`config.mk`:
```
export PLATFORM = ihp-sg13g2
export DESIGN_NAME = piradip_bit_sync_detect
export DESIGN_NICKNAME = d
export VERILOG_FILES = /design/src/rtl/piradip_bit_sync_detect.sv
export SDC_FILE = /design/constraint.sdc
export NUM_CORES = 1
export LEC_CHECK = 0
export BUFFER_PORTS_ARGS = -buffer_cell sg13g2_buf_2
export CORE_ASPECT_RATIO = 0.5
export CORE_UTILIZATION = 67
export CTS_BUF_LIST = sg13g2_buf_16
export DETAILED_ROUTE_END_ITERATION = 12
export PLACE_DENSITY_LB_ADDON = 0.08
export SYNTH_ARGS = -nofsm -noshare
export SYNTH_HDL_FRONTEND = slang
export SYNTH_SLANG_ARGS = --single-unit
```
`constraint.sdc`:
```
create_clock -name clk -period 7.85 [get_ports clk]
set_clock_uncertainty 0.15 [all_clocks]
set_input_delay 0.785 -clock clk [delete_from_list [all_inputs] [get_ports clk]]
set_output_delay 0.785 -clock clk [all_outputs]
set_load 0.1 [all_outputs]
```
`src/rtl/piradip_bit_sync_detect.sv`:
```
// Serial-bit frame synchronizer.
// Hunts for a fixed sync word in a one-bit-per-beat stream, then forwards only
// the payload bits of each frame, flagging the first one with out_align so the
// downstream packer can realign. The sync word is re-checked between frames
// and lock is released after MISS_LIMIT consecutive failed checks.
module piradip_bit_sync_detect #(
    parameter int                    SYNC_WIDTH = 32,
    parameter logic [SYNC_WIDTH-1:0] SYNC_WORD  = 32'h1ACFFC1D,
    parameter int                    FRAME_BITS = 1024,
    parameter int                    MAX_ERRORS = 0,
    parameter int                    MISS_LIMIT = 3
) (
    input  logic        clk,
    input  logic        rst,
    input  logic        in_valid,
    output logic        in_ready,
    input  logic        in_data,
    output logic        out_valid,
    input  logic        out_ready,
    output logic        out_data,
    output logic        out_align,
    output logic        locked,
    output logic        sync_lost,
    output logic [15:0] frame_count
);

    // One counter serves both the payload phase and the sync re-check phase,
    // so it has to hold the larger of the two lengths.
    localparam int CNT_MAX = (FRAME_BITS > SYNC_WIDTH) ? FRAME_BITS : SYNC_WIDTH;
    localparam int CNT_W   = $clog2(CNT_MAX + 1);
    localparam int FILL_W  = $clog2(SYNC_WIDTH + 1);
    localparam int MISS_W  = (MISS_LIMIT > 1) ? $clog2(MISS_LIMIT) : 1;

    localparam logic [CNT_W-1:0]  FRAME_LAST = CNT_W'(FRAME_BITS - 1);
    localparam logic [CNT_W-1:0]  SYNC_LAST  = CNT_W'(SYNC_WIDTH - 1);
    localparam logic [FILL_W-1:0] FILL_LAST  = FILL_W'(SYNC_WIDTH - 1);
    localparam logic [FILL_W-1:0] FILL_FULL  = FILL_W'(SYNC_WIDTH);
    localparam logic [MISS_W-1:0] MISS_LAST  = MISS_W'(MISS_LIMIT - 1);

    typedef enum logic [1:0] {
        SEARCH,
        PAYLOAD,
        CHECK
    } state_t;

    state_t              state, state_n;
    logic [SYNC_WIDTH-1:0] sr, sr_n, sr_shift;
    logic [FILL_W-1:0]   fill_cnt, fill_n;
    logic [CNT_W-1:0]    bit_cnt, bit_n;
    logic [MISS_W-1:0]   miss_cnt, miss_n;
    logic [15:0]         fc_n;
    logic                locked_n;
    logic                lost_n;
    logic                armed, armed_n;
    logic                ov_n, od_n, oa_n;
    logic                accept;
    logic                match;

    // Number of positions where the window differs from the sync word.
    function automatic int hamming(input logic [SYNC_WIDTH-1:0] v);
        int n;
        n = 0;
        for (int i = 0; i < SYNC_WIDTH; i++) begin
            n = n + int'(v[i]);
        end
        return n;
    endfunction

    assign sr_shift = {sr[SYNC_WIDTH-2:0], in_data};
    assign match    = (hamming(sr_shift ^ SYNC_WORD) <= MAX_ERRORS);
    assign accept   = in_valid & in_ready;

    // Upstream is stalled only by a full output register during payload,
    // and held off entirely while reset is asserted.
    always_comb begin
        in_ready = 1'b0;
        if (!rst) begin
            if (state == PAYLOAD) begin
                in_ready = ~out_valid | out_ready;
            end else begin
                in_ready = 1'b1;
            end
        end
    end

    // Next-state and next-value logic for the framing FSM and its datapath.
    always_comb begin
        state_n  = state;
        sr_n     = sr;
        fill_n   = fill_cnt;
        bit_n    = bit_cnt;
        miss_n   = miss_cnt;
        fc_n     = frame_count;
        locked_n = locked;
        lost_n   = 1'b0;
        armed_n  = armed;
        ov_n     = out_valid;
        od_n     = out_data;
        oa_n     = out_align;

        if (out_valid && out_ready) begin
            ov_n = 1'b0;
        end

        if (accept) begin
            sr_n = sr_shift;
            unique case (state)
                SEARCH: begin
                    if (fill_cnt != FILL_FULL) begin
                        fill_n = fill_cnt + 1'b1;
                    end
                    if ((fill_cnt >= FILL_LAST) && match) begin
                        state_n  = PAYLOAD;
                        locked_n = 1'b1;
                        fc_n     = frame_count + 16'd1;
                        armed_n  = 1'b1;
                        bit_n    = '0;
                    end
                end
                PAYLOAD: begin
                    ov_n    = 1'b1;
                    od_n    = in_data;
                    oa_n    = armed;
                    armed_n = 1'b0;
                    if (bit_cnt == FRAME_LAST) begin
                        bit_n   = '0;
                        state_n = CHECK;
                    end else begin
                        bit_n = bit_cnt + 1'b1;
                    end
                end
                CHECK: begin
                    if (bit_cnt == SYNC_LAST) begin
                        bit_n = '0;
                        if (match) begin
                            miss_n  = '0;
                            fc_n    = frame_count + 16'd1;
                            state_n = PAYLOAD;
                            armed_n = 1'b1;
                        end else if (miss_cnt == MISS_LAST) begin
                            miss_n   = '0;
                            fill_n   = '0;
                            state_n  = SEARCH;
                            locked_n = 1'b0;
                            lost_n   = 1'b1;
                        end else begin
                            miss_n  = miss_cnt + 1'b1;
                            state_n = PAYLOAD;
                            armed_n = 1'b1;
                        end
                    end else begin
                        bit_n = bit_cnt + 1'b1;
                    end
                end
                default: begin
                    state_n = SEARCH;
                end
            endcase
        end
    end

    // State and datapath registers; reset discards any buffered output bit.
    always_ff @(posedge clk) begin
        if (rst) begin
            state       <= SEARCH;
            sr          <= '0;
            fill_cnt    <= '0;
            bit_cnt     <= '0;
            miss_cnt    <= '0;
            frame_count <= '0;
            locked      <= 1'b0;
            sync_lost   <= 1'b0;
            armed       <= 1'b0;
            out_valid   <= 1'b0;
            out_data    <= 1'b0;
            out_align   <= 1'b0;
        end else begin
            state       <= state_n;
            sr          <= sr_n;
            fill_cnt    <= fill_n;
            bit_cnt     <= bit_n;
            miss_cnt    <= miss_n;
            frame_count <= fc_n;
            locked      <= locked_n;
            sync_lost   <= lost_n;
            armed       <= armed_n;
            out_valid   <= ov_n;
            out_data    <= od_n;
            out_align   <= oa_n;
        end
    end

endmodule

```
`ihp-sg13g2_excerpts/config.mk`:
```
# From ihp-sg13g2/config.mk (excerpt)
# The design's config.mk overrides what is set with ?=.
export DONT_USE_CELLS += \
sg13g2_lgcp_1 \
sg13g2_sighold \
sg13g2_slgcp_1 \
sg13g2_dfrbp_2
export MIN_ROUTING_LAYER    ?= Metal2
export MAX_ROUTING_LAYER    ?= Metal5
```
`ihp-sg13g2_excerpts/tech.lef`:
```
# From ihp-sg13g2/lef/sg13g2_tech.lef (excerpt)
LAYER Metal1
  TYPE ROUTING ;
  DIRECTION HORIZONTAL ;
  PITCH 0.42 ;
  WIDTH 0.16 ;
END Metal1
LAYER Metal2
  TYPE ROUTING ;
  DIRECTION VERTICAL ;
  PITCH 0.48 ;
  WIDTH 0.20 ;
END Metal2
LAYER Metal3
  TYPE ROUTING ;
  DIRECTION HORIZONTAL ;
  PITCH 0.42 ;
  WIDTH 0.20 ;
END Metal3
LAYER Metal4
  TYPE ROUTING ;
  DIRECTION VERTICAL ;
  PITCH 0.48 ;
  WIDTH 0.20 ;
END Metal4
LAYER Metal5
  TYPE ROUTING ;
  DIRECTION HORIZONTAL ;
  PITCH 0.42 ;
  WIDTH 0.20 ;
END Metal5
# From ihp-sg13g2/lef/sg13g2_stdcell.lef (excerpt)
SITE CoreSite
  CLASS CORE ;
  SIZE 0.48 BY 3.78 ;
END CoreSite
```
`ihp-sg13g2_excerpts/setRC.tcl`:
```
# From ihp-sg13g2/setRC.tcl (excerpt)
# Resistance in kohm and capacitance in pF, per um of wire. Final timing uses extracted values instead.
set_layer_rc -layer Metal2 -resistance 2.53519E-03 -capacitance 1.69121E-04
set_layer_rc -layer Metal3 -resistance 1.54329E-03 -capacitance 1.82832E-04
set_layer_rc -layer Metal4 -resistance 6.31424E-04 -capacitance 1.66454E-04
set_layer_rc -layer Metal5 -resistance 6.84051E-04 -capacitance 8.57431E-05
set_wire_rc -signal -resistance 2.07259E-03 -capacitance 1.73072E-04
set_wire_rc -clock -resistance 2.48603E-03 -capacitance 1.44812E-04
```
`ihp-sg13g2_excerpts/cells.lib`:
```
/* An excerpt, not the whole library; the values are those that the flow read. Cells: for some kinds
   of gate, the type with the most total area after synthesis of the first run. It also covers part
   of the worst setup path after synthesis of the first run. Delay tables are given for some arcs of
   that path, cut to the rows and columns near its slews and loads. Where several tables fit an
   arc's edges, the slowest sets its delay; tables that set no delay on this path are left out.
   Everything else is left out. */
/* ihp-sg13g2/lib/sg13g2_stdcell_typ_1p20V_25C.lib */
library (sg13g2_stdcell_typ_1p20V_25C) {
  delay_model : table_lookup;
  capacitive_load_unit (1,pf);
  leakage_power_unit : "1pW";
  time_unit : "1ns";
  voltage_unit : "1V";
  input_threshold_pct_fall : 50;
  input_threshold_pct_rise : 50;
  nom_temperature : 25;
  nom_voltage : 1.2;
  output_threshold_pct_fall : 50;
  output_threshold_pct_rise : 50;
  slew_lower_threshold_pct_fall : 20;
  slew_lower_threshold_pct_rise : 20;
  slew_upper_threshold_pct_fall : 80;
  slew_upper_threshold_pct_rise : 80;
  operating_conditions (sg13g2_stdcell_typ_1p20V_25C) {
    process : 1;
    temperature : 25;
    voltage : 1.2;
  }
  lu_table_template (TIMING_DELAY_7x7ds1) {
    variable_1 : input_net_transition;
    variable_2 : total_output_net_capacitance;
  }
  cell (sg13g2_a21oi_1) {
    area : 9.072;
    cell_leakage_power : 114.477;
    pin (Y) {
      direction : "output";
      function : "!((A1*A2)+B1)";
      timing () {
        related_pin : "B1";
        timing_sense : negative_unate;
        timing_type : combinational;
        when : "(A1 * !A2)";
        cell_rise (TIMING_DELAY_7x7ds1) {
          index_1 ("0.0186, 0.0966");
          index_2 ("0.001, 0.0234, 0.039, 0.0648, 0.108");
          values ( \
            "0.0442518, 0.177882, 0.26846, 0.41776, 0.667508", \
            "0.0714742, 0.213119, 0.303945, 0.453705, 0.703854" \
          );
        }
      }
    }
    pin (A1) {
      direction : "input";
      capacitance : 0.00301392;
    }
    pin (A2) {
      direction : "input";
      capacitance : 0.00304949;
    }
    pin (B1) {
      direction : "input";
      capacitance : 0.00287829;
    }
  }
  cell (sg13g2_and2_1) {
    area : 9.072;
    pin (X) {
      direction : "output";
      function : "(A*B)";
      timing () {
        related_pin : "B";
        timing_sense : positive_unate;
        timing_type : combinational;
        cell_rise (TIMING_DELAY_7x7ds1) {
          index_1 ("0.0186, 0.0966, 0.174, 0.3294, 0.6408, 1.263, 2.5074");
          index_2 ("0.001, 0.0234");
          values ( \
            "0.0708644, 0.139707", \
            "0.101782, 0.171414", \
            "0.12286, 0.19369", \
            "0.153264, 0.226618", \
            "0.194895, 0.275986", \
            "0.249501, 0.343695", \
            "0.321032, 0.436225" \
          );
        }
      }
    }
    pin (A) {
      direction : "input";
      capacitance : 0.00254256;
    }
    pin (B) {
      direction : "input";
      capacitance : 0.00253612;
    }
  }
  cell (sg13g2_buf_1) {
    area : 7.2576;
    pin (X) {
      direction : "output";
      function : "A";
      timing () {
        related_pin : "A";
        timing_sense : positive_unate;
        timing_type : combinational;
        cell_fall (TIMING_DELAY_7x7ds1) {
          index_1 ("0.0186, 0.0966, 0.174");
          index_2 ("0.001, 0.0234, 0.039");
          values ( \
            "0.0526983, 0.107891, 0.142774", \
            "0.0854813, 0.142136, 0.177085", \
            "0.105421, 0.163464, 0.198522" \
          );
        }
      }
    }
    pin (A) {
      direction : "input";
      capacitance : 0.00226339;
    }
  }
  cell (sg13g2_dfrbpq_1) {
    area : 48.9888;
    cell_leakage_power : 510.516;
    pin (Q) {
      direction : "output";
      function : "IQ";
    }
    pin (CLK) {
      direction : "input";
      capacitance : 0.00276968;
    }
    pin (D) {
      direction : "input";
      capacitance : 0.00141962;
    }
    pin (RESET_B) {
      direction : "input";
      capacitance : 0.00508666;
    }
    ff (IQ,IQN) {
      clear : "RESET_B'";
      clocked_on : "CLK";
      next_state : "D";
    }
  }
  cell (sg13g2_mux2_1) {
    area : 18.144;
    pin (X) {
      direction : "output";
      function : "(!S*A0)+(S*A1)";
      timing () {
        related_pin : "S";
        timing_sense : negative_unate;
        timing_type : combinational;
        when : "(A0 * !A1)";
        cell_fall (TIMING_DELAY_7x7ds1) {
          index_1 ("0.0186, 0.0966");
          index_2 ("0.001, 0.0234, 0.039");
          values ( \
            "0.138607, 0.204684, 0.240811", \
            "0.171992, 0.237997, 0.274246" \
          );
        }
      }
    }
    pin (A0) {
      direction : "input";
      capacitance : 0.00278055;
    }
    pin (A1) {
      direction : "input";
      capacitance : 0.00288461;
    }
    pin (S) {
      direction : "input";
      capacitance : 0.00505031;
    }
  }
  cell (sg13g2_nor3_2) {
    area : 16.3296;
    pin (Y) {
      direction : "output";
      function : "!(A+B+C)";
      timing () {
        related_pin : "B";
        timing_sense : negative_unate;
        timing_type : combinational;
        cell_rise (TIMING_DELAY_7x7ds1) {
          index_1 ("0.0186, 0.0966");
          index_2 ("0.001, 0.0468");
          values ( \
            "0.0646975, 0.269395", \
            "0.0892436, 0.298488" \
          );
        }
      }
    }
    pin (A) {
      direction : "input";
      capacitance : 0.00575969;
    }
    pin (B) {
      direction : "input";
      capacitance : 0.0057518;
    }
    pin (C) {
      direction : "input";
      capacitance : 0.00557185;
    }
  }
  cell (sg13g2_o21ai_1) {
    area : 9.072;
    cell_leakage_power : 126.64;
    pin (Y) {
      direction : "output";
      function : "!((A1+A2)*B1)";
    }
    pin (A1) {
      direction : "input";
      capacitance : 0.00337155;
    }
    pin (A2) {
      direction : "input";
      capacitance : 0.0033406;
    }
    pin (B1) {
      direction : "input";
      capacitance : 0.00320963;
    }
  }
}
```
* Use of the excerpt's cells after synthesis of the first run
Instances and area:
- dfrbpq_1 | count 74, area of all instances 3625.2 um2
- o21ai_1 | count 58, area of all instances 526.2 um2
- a21oi_1 | count 49, area of all instances 444.5 um2
- mux2_1 | count 16, area of all instances 290.3 um2
- buf_1 | count 29, area of all instances 210.5 um2
- and2_1 | count 11, area of all instances 99.8 um2
- nor3_2 | count 4, area of all instances 65.3 um2
- types not in the excerpt (33) | count 382, area of all instances 3904.3 um2
- total | count 623, area of all instances 9166.0 um2

* Slew, load and delay along the worst setup path after synthesis of the first run
No wires, ideal clock.
Launch: path type input-to-reg, input arrival 0.7850 ns
Arc by arc:
- buf_1 | arc A to X, transitions fall to fall, slew at the input 0.0000 ns, fanout 4, output load 0.0103 pF, arc delay 0.0677 ns
- a21oi_1 | arc B1 to Y, transitions fall to rise, slew at the input 0.0411 ns, fanout 3, output load 0.1057 pF, arc delay 0.6646 ns
- and2_1 | arc B to X, transitions rise to rise, slew at the input 0.8828 ns, fanout 1, output load 0.0023 pF, arc delay 0.2211 ns
- buf_1 | arc A to X, transitions rise to rise, slew at the input 0.0458 ns, fanout 5, output load 0.0138 pF, arc delay 0.0988 ns
- nand2_1 | arc A to Y, transitions rise to fall, slew at the input 0.0661 ns, fanout 5, output load 0.0138 pF, arc delay 0.1042 ns
- or2_1 | arc B to X, transitions fall to fall, slew at the input 0.0943 ns, fanout 2, output load 0.0050 pF, arc delay 0.1289 ns
- a21oi_1 | arc B1 to Y, transitions fall to rise, slew at the input 0.0352 ns, fanout 2, output load 0.0057 pF, arc delay 0.0782 ns
- and2_1 | arc B to X, transitions rise to rise, slew at the input 0.0780 ns, fanout 3, output load 0.0091 pF, arc delay 0.1196 ns
- nand3_1 | arc C to Y, transitions rise to fall, slew at the input 0.0619 ns, fanout 1, output load 0.0023 pF, arc delay 0.0793 ns
- or4_1 | arc D to X, transitions fall to fall, slew at the input 0.1087 ns, fanout 1, output load 0.0084 pF, arc delay 0.1992 ns
- buf_8 | arc A to X, transitions fall to fall, slew at the input 0.0596 ns, fanout 7, output load 0.0477 pF, arc delay 0.0992 ns
- buf_16 | arc A to X, transitions fall to fall, slew at the input 0.0344 ns, fanout 10, output load 0.0393 pF, arc delay 0.0775 ns
- nor3_2 | arc B to Y, transitions fall to rise, slew at the input 0.0238 ns, fanout 1, output load 0.0051 pF, arc delay 0.0847 ns
- mux2_1 | arc S to X, transitions rise to fall, slew at the input 0.0802 ns, fanout 1, output load 0.0014 pF, arc delay 0.1663 ns
End of the path: data arrival time 2.9742 ns, required time 7.5778 ns, path slack 4.6036 ns

==> results of run 1 <==
==> per-stage QoR <==
step                      area (sq um)  worst slack, ns  power [mW]  utilization [%]
final                            10500             4.53       0.995             80.3
after floorplan                   9700             4.60       0.552                -
after global placement            9720             4.46       0.557             74.1
after global routing             10500             4.28        1.02             80.3
after CTS                        10500             4.58        1.00             80.3
after detailed placement          9720             4.36       0.558             74.1
==> sequential cells by signal, indices dropped and copies added, names as in the netlist, 2 cells and up <==
register / cells
bit_cnt: 11
miss_cnt: 2
frame_count: 16
sr: 31
fill_cnt: 6
state: 2
==> worst paths after layout <==
path	from	end	slack, ns
setup / recovery	in_data	frame_count[9]$_SDFFE_PP0P_	4.53
hold / removal	sr[1]$_SDFFE_PP0P_	sr[2]$_SDFFE_PP0P_	0.14
setup reg to reg	sr[17]$_SDFFE_PP0P_	frame_count[9]$_SDFFE_PP0P_	4.58
hold reg to reg	sr[1]$_SDFFE_PP0P_	sr[2]$_SDFFE_PP0P_	0.14
==> worst register-to-register path: stages, from the launching register on <==
cell      delay, ns
dfrbpq_1       0.24
xnor2_1        0.17
xor2_1         0.29
xnor2_1        0.36
xnor2_1        0.22
xnor2_1        0.13
xor2_1         0.12
nor3_1         0.17
nand3_1        0.11
mux2_2         0.17
or4_1          0.33
buf_1          0.17
buf_1          0.18
nor4_2         0.16
mux2_1         0.19
==> synth_stat cells (all sizes together) <==
cell type	count
o21ai	58
a22oi	8
nand3	24
or2	12
nand4	6
nor3	38
and3	5
tiehi	1
a21o	14
nand3b	8
inv	23
and2	11
dfrbpq	74
nor2b	13
nor2	46
nor4	11
mux2	17
xnor2	23
a221oi	12
and4	2
nand2b	37
or4	4
or3	11
nand2	60
buf	44
a21oi	51
xor2	10
==> power by group <==
part | switching, mW | internal [mW]
combinational | 0.0263 | 0.0137
sequential | 0.00186 | 0.514
clock | 0.125 | 0.314
total | 0.153 | 0.842
==> final cells by class <==
cell class / instances / area (sq um)
multi-input combinational: 481 / 4900
sequential: 74 / 3630
fill: 559 / 2590
clock buffer: 17 / 771
tie: 74 / 537
timing repair buffer: 66 / 526
inverter: 23 / 125
clock inverter: 6 / 32.7
==> layer usage <==
metal / GRT usage (%) / wire length, um / vias up
Metal5: 0 / 11 / -
Metal4: 0.0946 / 643 / 4
Metal2: 23.3 / 8210 / 2034
Metal3: 14.7 / 6590 / 136
Metal1: - / - / 2382
==> logic make-up (layout without fill, tap and decap cells) <==
family          count (synthesis)  in the layout
mux                            17             17
flops                          74             74
xor+xnor                       33             33
other cells                     1             74
buf+inv                        67            112
compound gates                143            143
simple gates                  288            288
==> impl_metrics.py, run 1 <==
metrics = {
    "outcome": {
        "status": "complete, but fails checks",
        "violations": "fanout limit",
    },
    "setup_path": {
        "required_ns": 7.79,
        "path_buf_inv": 3,
        "critical_path.slowest_cell": "or4_1",
        "crit_family": "simple AND/OR/NAND/NOR gates",
        "crit_fanout": 8,
        "cp.arrival_ns": 3.26,
        "reg2reg_depth": 14,
        "crit_cells": 14,
        "max_stage_delay_ns": 0.31,
        "crit_chain": "buf_2 -> xnor2_1 -> o21ai_1 -> a221oi_1 -> nor3_2 -> xor2_1 -> o21ai_1 -> or4_1 -> or2_1 -> or4_1 -> buf_1 -> buf_1 -> nor4_2 -> mux2_1",
        "critPathKind": "input pin to flop",
        "start_kind": "input pin",
        "end_kind": "flop",
    },
    "sta": {
        "worstMarginPinSlew_ns": 0.368,
        "max_slew_margin_pct": 85.3,
        "tns_ns": 0,
        "grt_setup_unrepaired": "false",
        "whs_ns": 0.139,
        "fmax_mhz": 302,
        "finalSetupViolCount": 0,
        "slew_violations": 0,
        "drv_fanout": 1,
        "post-route-period-util_pct": 42.2,
        "hold_viol": 0,
        "layout_min_cycle_time_ns": 3.32,
    },
    "synthesis": {
        "yosys.area_share.simple_pct": 29.2,
        "synth_area_leaders": "dfrbpq_1 (40%), o21ai_1 (5.7%), a21oi_1 (4.8%)",
        "synth_comb_area_leader": "simple AND/OR/NAND/NOR gates",
        "yosys.area.top_type": "dfrbpq_1",
        "ys_warn_count": 1,
        "synth_compound_area_share_pct": 15.7,
        "synthXorXnorAreaFrac_pct": 5.23,
        "netlist_instances": 623,
        "yosysSeqAreaShare_pct": 39.5,
        "synth_area_per_cell_sq_um": 14.7,
        "synth_top_area_share_pct": 39.5,
        "ys_types": 40,
        "ys_seq_elements": 74,
        "netlist_area_sq_um": 9170,
        "muxShareOfSynthArea_pct": 3.38,
    },
    "die": {
        "dieArea_sq_um": 23600,
        "initial_utilization_pct": 69.9,
        "core_sq_um": 13100,
        "ios": 27,
        "die_h_um": 118,
        "die_w_um": 200,
        "n_tap_cell": 0,
        "fp-row-count": 21,
    },
    "placed_design": {
        "dpl.hpwl_mm": 11.6,
        "io_buffers": 26,
        "place.gp.congestion": 0.486,
        "dpl.cell_count": 718,
    },
    "cts": {
        "clk_pin_slew_ns": 0.02,
        "clock-root-buffer": "buf_16",
        "clock-sinks": 74,
        "cts_post_setup_buffers_inserted": 0,
        "cts_resized": 0,
        "cts_max_level": 4,
        "cts_buffers": 17,
        "cts_tree": "built",
        "cts_max_path_buffers": 2,
        "postCtsHoldBufs": 0,
        "clock_latency_ns": 0.21,
    },
    "final_layout": {
        "insertedDiodeCount": 0,
        "fin_cells": 741,
        "area_growth_pct": 14.8,
        "final_cell_mix": "dfrbpq_1 (74), tiehi (74), nand2_1 (60)",
        "fin_nets": 742,
        "drive_above_1_share_pct": 8.50,
    },
    "min_path": {
        "hold_class": "flop to flop",
        "hold_depth": 2,
    },
    "global_route": {
        "antenna_found_initial": 0,
        "grt_pass1_vias": 4528,
        "grt_usage_pct": 9.28,
        "grt_pass1_wl_mm": 26.2,
        "grt_start_max_net_pins": 17,
        "overflow": 0,
    },
    "flow_run": {
        "max_cap_violations": 0,
    },
    "route": {
        "wl_per_cell_um": 20.9,
        "via_per_inst": 6.15,
        "vias": 4556,
        "drt_iter0_markers": 322,
        "dr.pass1.iters": 5,
        "ant_nets": 0,
        "wl_mm": 15.5,
        "drc": 0,
    },
    "pwr": {
        "ir_drop_uv": 1800,
        "p_leak_nw": 219,
        "p_per_area_nw_per_um2": 94.6,
    },
}
No activity file was read; power rests on OpenSTA's default activity.
==> inputs of run 2 (changes only) <==
--- a/config.mk
+++ b/config.mk
@@ -7,7 +7,7 @@
 export LEC_CHECK = 0
 export BUFFER_PORTS_ARGS = -buffer_cell sg13g2_buf_2
 export CORE_ASPECT_RATIO = 0.5
-export CORE_UTILIZATION = 67
+export CORE_UTILIZATION = 62
 export CTS_BUF_LIST = sg13g2_buf_16
 export DETAILED_ROUTE_END_ITERATION = 12
 export PLACE_DENSITY_LB_ADDON = 0.08
==> constraint.sdc (replaced) <==
create_clock -name clk -period 3.35 [get_ports clk]
set_clock_uncertainty 0.15 [all_clocks]
set_input_delay 0.335 -clock clk [delete_from_list [all_inputs] [get_ports clk]]
set_output_delay 0.335 -clock clk [all_outputs]
set_load 0.1 [all_outputs]
==> run 2 against run 1 <==
Net effect: the run still ends with fanout limit unresolved; sequential cell count is the same; critical path depth down 1; count of clock-buffer cells in the layout is the same; utilization decreased by 6.6 points; critical path type is now flop to flop; critical endpoint is now frame_count[7]$_SDFFE_PP0P_.
==> impl_metrics.py, run 2 (synthesized netlist as in run 1, its figures left out) <==
metrics = {
    "outcome": {
        "status": "complete, but fails checks",
        "violations": "fanout limit",
    },
    "cts": {
        "clock_latency_ns": 0.21,
        "postCtsHoldBufs": 0,
        "clock-root-buffer": "buf_16",
        "cts_resized": 0,
        "clk_pin_slew_ns": 0.02,
        "cts_max_level": 4,
        "cts_post_setup_buffers_inserted": 0,
        "cts_max_path_buffers": 2,
        "clock-sinks": 74,
        "cts_tree": "built",
        "cts_buffers": 17,
    },
    "sta": {
        "worstMarginPinSlew_ns": 0.369,
        "drv_fanout": 1,
        "finalSetupViolCount": 0,
        "slew_violations": 0,
        "post-route-period-util_pct": 90.5,
        "whs_ns": 0.139,
        "max_slew_margin_pct": 85.3,
        "tns_ns": 0,
        "grt_setup_unrepaired": "false",
        "fmax_mhz": 330,
        "layout_min_cycle_time_ns": 3.03,
        "setup_ws_ns": 0.318,
        "hold_viol": 0,
    },
    "min_path": {
        "hold_start": "rst",
        "whs_endpoint": "state[1]$_SDFFE_PP0P_",
        "hold_class": "input pin to flop",
        "hold_depth": 2,
    },
    "global_route": {
        "grt_pass1_wl_mm": 24.9,
        "grt_start_max_net_pins": 17,
        "grt_pass1_vias": 4270,
        "grt_usage_pct": 8.55,
        "antenna_found_initial": 0,
        "overflow": 0,
    },
    "die": {
        "n_tap_cell": 0,
        "die_w_um": 207,
        "fp-row-count": 22,
        "core_sq_um": 14300,
        "ios": 27,
        "die_h_um": 121,
        "dieArea_sq_um": 25000,
        "initial_utilization_pct": 64.3,
    },
    "route": {
        "ant_nets": 0,
        "wl_per_cell_um": 20.5,
        "drc": 0,
        "drt_iter0_markers": 334,
        "dr.pass1.iters": 4,
        "wl_mm": 15.1,
        "via_per_inst": 5.98,
        "vias": 4415,
    },
    "setup_path": {
        "r2r-start": "sr[17]$_SDFFE_PP0P_",
        "reg2reg_to": "frame_count[7]$_SDFFE_PP0P_",
        "cp.arrival_ns": 2.98,
        "critical_path.slowest_cell": "or4_1",
        "path_buf_inv": 1,
        "start_kind": "flop",
        "end_kind": "flop",
        "max_stage_delay_ns": 0.37,
        "crit_fanout": 8,
        "crit_top_cell": "xnor2_1",
        "required_ns": 3.30,
        "crit_family": "XOR/XNOR gates",
        "critPathKind": "flop to flop",
        "r2r_slack_ns": 0.32,
        "crit_chain": "xnor2_1 -> xor2_1 -> xnor2_1 -> xnor2_1 -> xnor2_1 -> xor2_1 -> nor3_1 -> nand3_1 -> mux2_2 -> or4_1 -> buf_1 -> or3_1 -> mux2_1",
        "reg2reg_depth": 13,
    },
    "flow_run": {
        "max_cap_violations": 0,
    },
    "final_layout": {
        "largest_reg_flops": 31,
        "top_regs": "sr (31), frame_count (16), bit_cnt (11)",
        "insertedDiodeCount": 0,
        "fin_nets": 739,
        "drive_above_1_share_pct": 8.54,
        "area_growth_pct": 14.5,
        "final_cell_mix": "dfrbpq_1 (74), tiehi (74), nand2_1 (60)",
        "fin_cells": 738,
        "top_register": "sr",
    },
    "placed_design": {
        "dp_slack_ns": 0.328,
        "place.gp.congestion": 0.487,
        "dpl.cell_count": 715,
        "dpl.hpwl_mm": 11.5,
        "io_buffers": 26,
    },
    "pwr": {
        "p_per_area_nw_per_um2": 222,
        "p_leak_nw": 294,
        "ir_drop_uv": 2700,
        "p_total_mw": 2.33,
    },
}
-- run 2: cell types whose count changed in the layout (fill, tap and decap cells not counted) --
cell / change
buf_1: -3
-- run 2: worst max-delay path by stage --
stage | from | endpoint | depth (start not counted)
2_1_floorplan | out_valid$_SDFF_PP0_ | frame_count[10]$_SDFFE_PP0P_ | 14
3_3_place_gp | sr[17]$_SDFFE_PP0P_ | frame_count[7]$_SDFFE_PP0P_ | 13
3_5_place_dp | sr[17]$_SDFFE_PP0P_ | frame_count[7]$_SDFFE_PP0P_ | 13
4_1_cts | sr[17]$_SDFFE_PP0P_ | frame_count[7]$_SDFFE_PP0P_ | 13
5_1_grt | sr[17]$_SDFFE_PP0P_ | frame_count[7]$_SDFFE_PP0P_ | 13
6_report | sr[17]$_SDFFE_PP0P_ | frame_count[7]$_SDFFE_PP0P_ | 13
-- run 2: cell type report --
cell class,instances,area [sq um]
multi-input cells,481,4900
fillers,642,3750
flip-flops and latches,74,3630
clock buffers,17,771
tie cells,74,537
repair buffers,63,504
inverters,23,125
clock inverters,6,32.7
-- run 2: worst register-to-register path, stage delays in order, from the launching register on --
cell and delay, ns:
dfrbpq_1 0.22, xnor2_1 0.16, xor2_1 0.27, xnor2_1 0.33
xnor2_1 0.24, xnor2_1 0.14, xor2_1 0.12, nor3_1 0.15
nand3_1 0.10, mux2_2 0.17, or4_1 0.37, buf_1 0.20
or3_1 0.18, mux2_1 0.13
-- run 2: report_power, final --
part           switching, mW  internal, mW
Combinational         0.0595        0.0317
Sequential           0.00430          1.20
Clock                  0.298         0.736
-- run 2: per-stage QoR --
step | cell area, sq um | utilization, %
after floorplan | 9700 | -
after global placement | 9690 | 68.0
after detailed placement | 9690 | 68.0
after CTS | 10500 | 73.7
after global routing | 10500 | 73.7
final | 10500 | 73.7
-- run 2: layer usage --
layer | wire length, um | share of wire (%) | up-vias | global-route usage [%]
Metal1 | - | - | 2375 | -
Metal2 | 8110 | 54 | 1935 | 22.2
Metal3 | 6600 | 44 | 102 | 13.0
Metal4 | 405 | 2.7 | 3 | 0.148
Metal5 | 22 | 0.15 | - | 0
==> inputs of run 3 (changes only) <==
--- a/config.mk
+++ b/config.mk
@@ -5,11 +5,11 @@
 export SDC_FILE = /design/constraint.sdc
 export NUM_CORES = 1
 export LEC_CHECK = 0
-export BUFFER_PORTS_ARGS = -buffer_cell sg13g2_buf_2
 export CORE_ASPECT_RATIO = 0.5
-export CORE_UTILIZATION = 62
+export CORE_UTILIZATION = 64
 export CTS_BUF_LIST = sg13g2_buf_16
 export DETAILED_ROUTE_END_ITERATION = 12
+export DONT_BUFFER_PORTS = 1
 export PLACE_DENSITY_LB_ADDON = 0.08
 export SYNTH_ARGS = -nofsm -noshare
 export SYNTH_HDL_FRONTEND = slang
==> run 3 against run 2 <==
Net effect: the run still ends with fanout limit unresolved; die area down 2.4%; largest power group unchanged; critical endpoint is now frame_count[12]$_SDFFE_PP0P_; via count down 1.7%; maximum frequency down 0.46%; sequential cell count unchanged; combinational power down 18%; non-clock buffer count down 38; count of clock-buffer cells in the layout unchanged; worst setup slack worse by 0.014 ns; clock power about the same.
==> impl_metrics.py, run 3 (synthesized netlist as in run 1, its figures left out) <==
metrics = {
    "outcome": {
        "status": "complete, but fails checks",
        "violations": "fanout limit",
    },
    "min_path": {
        "hold_depth": 1,
        "hold_start": "rst",
        "whs_endpoint": "bit_cnt[2]$_SDFFE_PP0P_",
        "hold_class": "input pin to flop",
    },
    "setup_path": {
        "cp.arrival_ns": 2.99,
        "r2r-start": "sr[21]$_SDFFE_PP0P_",
        "crit_top_cell": "xnor2_1",
        "end_kind": "flop",
        "critPathKind": "flop to flop",
        "start_kind": "flop",
        "r2r_slack_ns": 0.30,
        "critical_path.slowest_cell": "xnor2_1",
        "max_stage_delay_ns": 0.34,
        "startpoint": "sr[21]$_SDFFE_PP0P_",
        "crit_chain": "xnor2_1 -> xor2_1 -> xnor2_1 -> xnor2_1 -> xnor2_1 -> xor2_1 -> nor3_1 -> nand3_1 -> mux2_2 -> or4_1 -> buf_1 -> nor4_2 -> mux2_1",
        "reg2reg_to": "frame_count[12]$_SDFFE_PP0P_",
        "path_buf_inv": 1,
        "reg2reg_depth": 13,
        "required_ns": 3.29,
        "crit_fanout": 8,
        "crit_family": "XOR/XNOR gates",
    },
    "route": {
        "ant_nets": 0,
        "via_per_inst": 6.20,
        "vias": 4341,
        "dr.pass1.iters": 4,
        "wl_metal2_mm": 8.03,
        "wl_metal3_mm": 6.65,
        "wl_per_cell_um": 21.7,
        "drt_iter0_markers": 285,
        "wl_metal4_um": 453,
        "drc": 0,
        "wl_mm": 15.2,
    },
    "final_layout": {
        "insertedDiodeCount": 0,
        "top_regs": "sr (31), frame_count (16), bit_cnt (11)",
        "drive_above_1_share_pct": 5.29,
        "fin_cells": 700,
        "final_cell_mix": "dfrbpq_1 (74), tiehi (74), nand2_1 (60)",
        "area_growth_pct": 11.0,
        "multi_input_area_sq_um": 4900,
        "final_area_sq_um": 10200,
        "largest_reg_flops": 31,
        "top_register": "sr",
        "regArea_sq_um": 3630,
        "fin_nets": 701,
        "fillers": 642,
    },
    "sta": {
        "fmax_mhz": 328,
        "hold_viol": 0,
        "layout_min_cycle_time_ns": 3.05,
        "worstMarginPinSlew_ns": 0.521,
        "grt_setup_unrepaired": "false",
        "whs_ns": 0.0295,
        "finalSetupViolCount": 0,
        "setup_ws_ns": 0.303,
        "tns_ns": 0,
        "slew_violations": 0,
        "drv_fanout": 1,
        "max_slew_margin_pct": 79.2,
        "post-route-period-util_pct": 90.9,
    },
    "die": {
        "ios": 27,
        "die_h_um": 120,
        "die_w_um": 204,
        "core_sq_um": 14100,
        "n_tap_cell": 0,
        "fp-row-count": 22,
        "initial_utilization_pct": 65.2,
        "dieArea_sq_um": 24400,
    },
    "pwr": {
        "ir_drop_uv": 6630,
        "p_per_area_nw_per_um2": 228,
        "p_leak_nw": 297,
    },
    "global_route": {
        "grt_pass1_wl_mm": 25.3,
        "grt_pass1_vias": 4311,
        "grt_usage_pct": 8.77,
        "overflow": 0,
        "grt_start_max_net_pins": 86,
        "antenna_found_initial": 0,
    },
    "cts": {
        "cts_max_level": 4,
        "clock-sinks": 74,
        "cts_buffers": 17,
        "cts_post_setup_buffers_inserted": 0,
        "clock-root-buffer": "buf_16",
        "cts_max_path_buffers": 2,
        "postCtsHoldBufs": 0,
        "clk_pin_slew_ns": 0.02,
        "cts_resized": 0,
        "cts_tree": "built",
        "clock_latency_ns": 0.22,
    },
    "placed_design": {
        "place.gp.congestion": 0.463,
        "post_dp_cell_area_sq_um": 9370,
        "dp_slack_ns": 0.335,
        "dpl.cell_count": 677,
        "dpl.hpwl_mm": 10.9,
        "io_buffers": 0,
    },
    "flow_run": {
        "max_cap_violations": 0,
    },
}
## run 3: cell count changes in the layout (fill, tap and decap cells not counted), sizes merged
cell | before | now
buf | 80 | 42
## run 3: area by class of cell
class	count	area share, %
multi-input combinational	481	48.2
sequential	74	35.6
clock buffer	17	7.58
tie	74	5.28
timing repair buffer	25	1.78
inverter	23	1.23
clock inverter	6	0.321
## run 3: power by group
group	internal (mW)	total (mW)	switching [mW]
sequential	1.20	1.21	0.00816
clock	0.736	1.03	0.296
combinational	0.0278	0.0747	0.0468
total	1.97	2.32	0.351
## run 3: worst max-delay path by stage
stage	endpoint	depth (start not counted)	slack (ns)
2_1_floorplan	frame_count[10]$_SDFFE_PP0P_	14	0.42
3_3_place_gp	frame_count[15]$_SDFFE_PP0P_	13	0.43
3_5_place_dp	frame_count[15]$_SDFFE_PP0P_	13	0.34
4_1_cts	frame_count[12]$_SDFFE_PP0P_	13	0.32
5_1_grt	frame_count[14]$_SDFFE_PP0P_	13	0.08
6_report	frame_count[12]$_SDFFE_PP0P_	13	0.30
## run 3: through the flow
step | util [%] | total power [mW]
6_report | 72.4 | 2.32
5_1_grt | 72.4 | 2.38
4_1_cts | 72.4 | 2.33
3_5_place_dp | 66.7 | 1.29
3_3_place_gp | 66.7 | 1.29
2_1_floorplan | - | 1.29
## run 3: metal layers
| metal | track usage [%] | part of all wire (%) | vias up |
|---|---|---|---|
| Metal2 | 22.5 | 53 | 1967 |
| Metal5 | 0 | 0.16 | - |
| Metal4 | 0 | 3.0 | 2 |
| Metal1 | - | - | 2287 |
| Metal3 | 13.7 | 44 | 85 |
